[config.mk]
export PLATFORM = ihp-sg13g2
export DESIGN_NAME = packet_receiver
export DESIGN_NICKNAME = d
export VERILOG_FILES = /design/src/rtl/packet_receiver.sv
export SDC_FILE = /design/constraint.sdc
export NUM_CORES = 1
export LEC_CHECK = 0
export BUFFER_PORTS_ARGS = -buffer_cell sg13g2_buf_4
export CAP_MARGIN = 20
export CELL_PAD_IN_SITES_DETAIL_PLACEMENT = 1
export CELL_PAD_IN_SITES_GLOBAL_PLACEMENT = 1
export CORE_AREA = 18 18 230 233
export CTS_BUF_LIST = sg13g2_buf_16
export DETAILED_ROUTE_END_ITERATION = 10
export DIE_AREA = 0 0 248 251
export GPL_ROUTABILITY_DRIVEN = 0
export PLACE_DENSITY_LB_ADDON = 0.1
export SYNTH_ARGS = -nofsm -noshare
export SYNTH_HDL_FRONTEND = slang
export SYNTH_SLANG_ARGS = --single-unit
[constraint.sdc]
create_clock -name hwclk -period 1.65 [get_ports hwclk]
set_input_delay 0.165 -clock hwclk [delete_from_list [all_inputs] [get_ports hwclk]]
set_output_delay 0.165 -clock hwclk [all_outputs]
set_load 0.05 [all_outputs]
[src/rtl/packet_receiver.sv]
`default_nettype none
// ============================================================================
// Module   : packet_receiver
// Purpose  : UART 8N1 receiver that gathers PACKET_SIZE bytes into one wide
//            packet word, with an inter-byte timeout and framing-error
//            recovery so partial or corrupt frames never reach the consumer.
// Revision : 1.0 - initial release
// ============================================================================
module packet_receiver #(
  parameter int unsigned CLKS_PER_BIT = 104,
  parameter int unsigned PACKET_SIZE  = 16'd9,
  parameter int unsigned TIMEOUT_CLKS = 32'd12000
) (
  input  logic                     hwclk,
  input  logic                     rst,
  input  logic                     rxd,
  output logic [8*PACKET_SIZE-1:0] packet,
  output logic                     valid,
  output logic                     busy,
  output logic                     frame_err,
  output logic                     timeout
);

  localparam int            CW        = $clog2(CLKS_PER_BIT);
  localparam int            PW        = 8 * PACKET_SIZE;
  localparam logic [CW-1:0] MID       = CW'(CLKS_PER_BIT / 2);
  localparam logic [CW-1:0] LAST      = CW'(CLKS_PER_BIT - 1);
  localparam logic [15:0]   LAST_BYTE = 16'(PACKET_SIZE - 1);

  typedef enum logic [2:0] {
    IDLE  = 3'd0,
    START = 3'd1,
    DATA  = 3'd2,
    STOP  = 3'd3,
    BREAK = 3'd4
  } state_t;

  state_t          state;
  logic            rx_meta;
  logic            rx_s;
  logic [CW-1:0]   bit_cnt;
  logic [2:0]      bit_idx;
  logic [7:0]      shift_byte;
  logic [15:0]     byte_count;
  logic [31:0]     idle_cnt;
  logic [PW-1:0]   stage;
  logic [PW-1:0]   stage_next;

  // The staging buffer shifts left one byte per committed byte, so after a
  // full packet the first byte sits in the MSB byte and the last in [7:0].
  // Stale bytes from a discarded partial packet are pushed out entirely by
  // the next PACKET_SIZE bytes, so no explicit clear is needed.
  generate
    if (PACKET_SIZE > 1) begin : g_multi_byte
      assign stage_next = {stage[PW-9:0], shift_byte};
    end else begin : g_single_byte
      assign stage_next = shift_byte;
    end
  endgenerate

  // Busy whenever a byte is in flight or a partial packet is held.
  assign busy = (state != IDLE) || (byte_count != 16'd0);

  // Two-flop synchroniser for the asynchronous line; idles high.
  always_ff @(posedge hwclk) begin
    if (rst) begin
      rx_meta <= 1'b1;
      rx_s    <= 1'b1;
    end else begin
      rx_meta <= rxd;
      rx_s    <= rx_meta;
    end
  end

  // Receive state machine: bit timing, byte assembly, packet commit and the
  // timeout / framing-error recovery paths.
  always_ff @(posedge hwclk) begin
    if (rst) begin
      state      <= IDLE;
      bit_cnt    <= '0;
      bit_idx    <= 3'd0;
      shift_byte <= 8'd0;
      byte_count <= 16'd0;
      idle_cnt   <= 32'd0;
      stage      <= '0;
      packet     <= '0;
      valid      <= 1'b0;
      frame_err  <= 1'b0;
      timeout    <= 1'b0;
    end else begin
      valid     <= 1'b0;
      frame_err <= 1'b0;
      timeout   <= 1'b0;
      case (state)
        IDLE: begin
          if (!rx_s) begin
            state    <= START;
            bit_cnt  <= '0;
            idle_cnt <= 32'd0;
          end else if (byte_count != 16'd0) begin
            if (idle_cnt + 32'd1 == TIMEOUT_CLKS) begin
              byte_count <= 16'd0;
              timeout    <= 1'b1;
              idle_cnt   <= 32'd0;
            end else begin
              idle_cnt <= idle_cnt + 32'd1;
            end
          end
        end
        START: begin
          if (bit_cnt == MID) begin
            // A line that is high again at mid-start-bit was only a glitch.
            if (rx_s) begin
              state <= IDLE;
            end else begin
              state   <= DATA;
              bit_idx <= 3'd0;
              bit_cnt <= '0;
            end
          end else begin
            bit_cnt <= bit_cnt + 1'b1;
          end
        end
        DATA: begin
          if (bit_cnt == LAST) begin
            bit_cnt             <= '0;
            shift_byte[bit_idx] <= rx_s;
            bit_idx             <= bit_idx + 3'd1;
            if (bit_idx == 3'd7) begin
              state <= STOP;
            end
          end else begin
            bit_cnt <= bit_cnt + 1'b1;
          end
        end
        STOP: begin
          if (bit_cnt == LAST) begin
            bit_cnt <= '0;
            if (rx_s) begin
              // Back to IDLE right away so a back-to-back start bit is seen.
              stage <= stage_next;
              state <= IDLE;
              if (byte_count == LAST_BYTE) begin
                packet     <= stage_next;
                valid      <= 1'b1;
                byte_count <= 16'd0;
              end else begin
                byte_count <= byte_count + 16'd1;
              end
            end else begin
              frame_err  <= 1'b1;
              byte_count <= 16'd0;
              state      <= BREAK;
            end
          end else begin
            bit_cnt <= bit_cnt + 1'b1;
          end
        end
        BREAK: begin
          // Hold off until the line returns high so a break yields no bytes.
          if (rx_s) begin
            state <= IDLE;
          end
        end
        default: state <= IDLE;
      endcase
    end
  end

endmodule
`default_nettype wire

Yosys cells after proc, flatten, opt, wreduce, memory -nomap -nowiden
Index checks and enable logic that the tools add are counted.

Add/subtract/negate cells: 4. $lt $le $gt $ge: 2. Equal/unequal tests: 20. Multiplexer cells: 33. Bitwise logic cells: 5. Reduce and logical (&&, ||, !) cells: 19.

Operators with widths (count): $mux 16 (6); $mux 32 (3); $add 32x1->32 const B (1); $eq 32x14->1 const B (1); $pmux 16 s2 (1); $mux 3 (10); $mux 7 (3); $pmux 7 s3 (1); $ne 2x2->1 const B (10); $add 16x1->16 const B (1); $eq 16x4->1 const B (1); $reduce_bool 16->1 (1); $pmux 3 s5 (1); $bwmux 8 (1); $reduce_and 4->1 (2); $reduce_or 4->1 (2); $add 7x1->7 const B (1); $eq 7x6->1 const B (1); $eq 7x7->1 const B (1); $eq 3x2->1 const B (2); $eq 3x3->1 const B (2); $pmux 3 s2 (1); $reduce_and 6->1 (1); $reduce_bool 3->1 (2); 18 further kinds (27).

Register bits after elaboration: 210. Word-level logic and storage cells: 96. Input bits: 3. Output and inout bits: 76.

Longest topological paths before layout
Word-level depth: 6. Gate-level depth with buffers: 12. Depth with buffers taken out: 6.

Worst setup path before layout
No wires, ideal clock.

Path kind: register to register. From: reg idle_cnt[5]. To: reg byte_count[0]. Cell stages (with the launch flop): 10. Path buffers: 3. Arrival: 1471 ps. Library setup time: 122 ps. Required time: 1528 ps. Slack: 57 ps. Clock period less this slack: 1593 ps. Path through: dfrbpq_1 buf_16 nand4_1 or4_1 buf_4 or3_1 a221oi_1 a21o_1 buf_8 mux2_1.

Cells in the longest elaborated chain, start to end: 4.

RTL lines: from (decl) (line 45) `logic [31:0] idle_cnt;`; from (signal assigned) (line 106) `idle_cnt <= idle_cnt + 32'd1;`; $add 32x1->32 (line 101) `if (idle_cnt + 32'd1 == TIMEOUT_CLKS) begin`; $eq 32x14->1 (line 101); $ne 2x2->1 (no source line); $reduce_and 5->1 (no source line); to (signal assigned) (line 148) `byte_count <= byte_count + 16'd1;`; to (decl) (line 44) `logic [15:0] byte_count;`.

Every way passes these cells. A chain may end at the register's enable or synchronous reset.

Worst setup path after layout
From: reg idle_cnt[6]. To: reg byte_count[5].

Same word-level chain as after synthesis.

==> impl_results.md <==
* Slew HR at 0.8174
* Number of global-route vias before repair at around 9400
* Proportion of synthesized area in mux cells at 0.01052
* Sum of negative setup slack at 0 ns
* Complex-gate fraction of the synthesized area at 0.1283
* Setup crit start: idle_cnt[6]$_SDFFE_PP0P_
* Wire per inst at about 24 um
* Mapped Area at 0.01898 mm2
* Total die area at roughly 0.062 mm2
* Reg2Reg Capture Point: byte_count[5]$_SDFFE_PP0P_
* Worst hold path type: in -> reg
* Ports placed on the boundary at between 70 and 80
* Finish-stage setup viols at 0
* Maximum buffer depth of the clock tree at 3
* Type of the setup path with the least slack: reg -> reg
* Unrepaired setup endpoints after global routing: no
* Startpoint of the tightest hold check path: rxd
* Crit. End Element: flip-flop
* CTS H-tree depth at 2
* Arrival time at the worst endpoint at about 1.7 ns
* Startpoint type of the worst setup path: flip-flop
* Largest cells by area after synthesis: sg13g2_dfrbpq_1 54%, sg13g2_nand2_1 12%, sg13g2_a21oi_1 9.3%
* Combinational family with the most area after synthesis: simple AND/OR/NAND/NOR gates
* Basic-gate share of the synthesized area counting and, or, nand and nor cells at 0.2508
* Peak supply drop at 21.57 mV
* Overall global routing resource usage at 0.08128
* First-pass detailed-route iteration total at 5
* Total via count after detailed routing at just under 9000
* Mean area per synthesized cell at 15.87 um2
* Total power divided by cell area at between 400 and 500 mW/mm2
* Xor and xnor fraction of the mapped netlist area at 0.006119
* Count of input and output buffers at 78
* Post-route clock period utilization at 0.9274
* Leakage power at roughly 1300 nW
* Outcome: finished, final reports clean
* Largest net degree at the start of global routing at 9
* Detail Route Antenna Nets at 0
* Number of cell instances on the worst register-to-register path at 8
* Antenna violations before repair at 0
* Post-detailed-placement cell area at about 0.022 mm2
* Max Clock Freq at between 0.6 and 0.7 GHz
* Final hold violation count at 0
* Largest fanout of any net on the critical path at 6
* Library cells used by synthesis at 34
* Clock tree from TritonCTS: done
* Largest area contributor in the netlist: sg13g2_dfrbpq_1
* Min-Delay Endpoint: rx_meta$_SDFF_PP1_
* Max stage delay cell, worst path: sg13g2_mux2_1
* TritonCTS Sinks at 210
* TritonCTS buffer count at 32
* Slew of the pin with the lowest slew margin at approximately 0.46 ns
* Clock-pin slew reported for the worst setup and hold paths after clock tree synthesis at 0.03 ns
* Crit path required time at 1.77 ns
* Placed wire-length estimate at approximately 29000 um
* Well-tap cell count at 0
* Synth Register Bits at 210
* Minimum clock period after layout at about 1.5 ns
* ANT cells at 0
* Hold Path Stages at 2
* Core outline area at approximately 0.045 mm2
* Number of max-fanout violations in the final report at 0
* Slowest cell delay on critical path at 0.22 ns
* Count of nets after finishing at roughly 1600
* Die Y-Extent at about 250 um
* Warnings, synthesis at 1
* Avg Vias per Cell at approximately 5.6
* Critical-path cell list: nand4_1, buf_2, nor4_2, mux2_1, nor4_1, a21o_2, buf_2, a221oi_1
* GR Layer Usage Metal3 at 0.1204
* Routed wire length at 38350 um
* Metal2 global-route usage at 0.2154
* Finished Cell Area at 0.02358 mm2
* Sequential fraction of the synthesis area at 0.5421
* Critical path's most frequent cell: sg13g2_buf_2
* Layer with the highest usage: Metal2
* Area growth from synthesis to final layout at 24.24%
* Reg-to-Reg Start: idle_cnt[6]$_SDFFE_PP0P_
* Number of rows created at floorplan at 56
* Global routing usage on Metal4 at 0.0002127
* Reg-to-reg setup timing slack at around 0.12 ns
* Grt ovf at 0
* Hold slack final at just under 0.1 ns
* Area share of the largest cell type after synthesis at 0.5421
* Count of pins over their slew limit at 0
* Initial core utilization at 0.4236
* Die width at roughly 250 um
* Clock skew at about 0.0059 ns
* Iter 0 DRT Violations at approximately 360
* DRC violations left at 0
* Cell at the root of the clock tree: sg13g2_buf_16
* Maximum Capacitance Violations at 0
* First-pass GRT wire length at between 60000 and 70000 um
* Utilization of the core after routing at 0.5262
* Fraction of layout instances using a drive strength above 1 at 0.1009
* Post-synthesis cell count at around 1200
* Clk Latency, worst-skew pair at between 0.2 and 0.3 ns
## registers in the layout, summed over array words and instances, names as in the netlist
register	cells
stage	64
valid	1
state	3
timeout	1
bit_idx	3
packet	72
rx_s	1
byte_count	16
frame_err	1
rx_meta	1
shift_byte	8
idle_cnt	32
bit_cnt	7
## where the power goes
part	total [W]	internal (W)	switching (W)
logic	0.000185	0.0000320	0.000153
registers	0.00690	0.00690	0.00000168
clock network	0.00451	0.00299	0.00151
total	0.0116	0.00993	0.00167
## per-stage QoR
stage / worst slack (ns) / instances / power [W]
global placement: 0.07309 / 1524 / 0.007134
finish: 0.1198 / 1576 / 0.01159
floorplan: 0.05679 / 1405 / 0.007081
detailed placement: 0.01943 / 1526 / 0.007135
CTS: 0.01727 / 1560 / 0.01167
global route: 0.008631 / 1576 / 0.01188
## cell usage after synthesis, drive strengths merged
cell type,number
or4,5
a22oi,5
a21oi,194
buf,104
or3,5
nor2b,10
xnor2,7
nand3b,9
a221oi,11
and3,7
and2,15
or2,15
nor3,41
tiehi,1
nand3,42
nand2b,3
o21ai,41
mux2,11
inv,35
nand4,22
xor2,1
nor2,52
nand2,315
and4,5
a21o,7
dfrbpq,210
nor4,23
## cells by family after synthesis
family / count (synthesis)
buffers and inverters: 139
XOR/XNOR: 8
multiplexers: 11
flip-flops: 210
other: 1
AO/OA/AOI/OAI: 258
AND/OR/NAND/NOR: 569
## cell type report
cell class	instances	area [um2]
fillers	3053	21230
flip-flops and latches	210	10290
multi-input cells	846	7562
repair buffers	241	2469
clock buffers	34	1542
tie cells	210	1524
inverters	35	190.5
## repair_timing
action / in CTS / in global routing
gates resized for setup: 1 / 13
setup buffers: 0 / 16
endpoints found under the setup margin: 14 / 119
hold buffers: 0 / 0
pin swaps: 0 / 8
## how the worst max path moves through the flow
| stage | endpoint | slack [ns] | cells after the start |
|---|---|---|---|
| 6_report | byte_count[5]$_SDFFE_PP0P_ | 0.12 | 8 |
| 5_1_grt | bit_cnt[6]$_SDFFE_PP0P_ | 0.009 | 13 |
| 4_1_cts | packet[37]$_SDFFE_PP0P_ | 0.02 | 9 |
| 3_5_place_dp | packet[36]$_SDFFE_PP0P_ | 0.02 | 10 |
| 3_3_place_gp | byte_count[8]$_SDFFE_PP0P_ | 0.07 | 7 |
| 2_1_floorplan | byte_count[0]$_SDFFE_PP0P_ | 0.06 | 9 |
## worst max-delay path, delay by kind of cell (launching register included)
family / cells / cell delay, ns
AO/OA/AOI/OAI: 2 / 0.26
buffers and inverters: 2 / 0.24
flip-flops: 1 / 0.20
multiplexers: 1 / 0.22
AND/OR/NAND/NOR: 3 / 0.48
## layer usage
layer / vias to the layer above / wire, um
Metal3: 107 / 16100
Metal2: 3978 / 21610
Metal1: 4776 / -
Metal5: - / 0
Metal4: 0 / 639
## cells in the final DEF, fill, tap and decap left out, drive strengths merged
cell type / instances
a21o: 7
a21oi: 194
a221oi: 11
a22oi: 5
and2: 15
and3: 7
and4: 5
buf: 275
dfrbpq: 210
inv: 35
mux2: 11
nand2: 315
nand2b: 3
nand3: 42
nand3b: 9
nand4: 22
nor2: 52
nor2b: 10
nor3: 41
nor4: 23
o21ai: 41
or2: 15
or3: 5
or4: 5
tiehi: 210
xnor2: 7
xor2: 1
(Power assumes the default switching activity.)
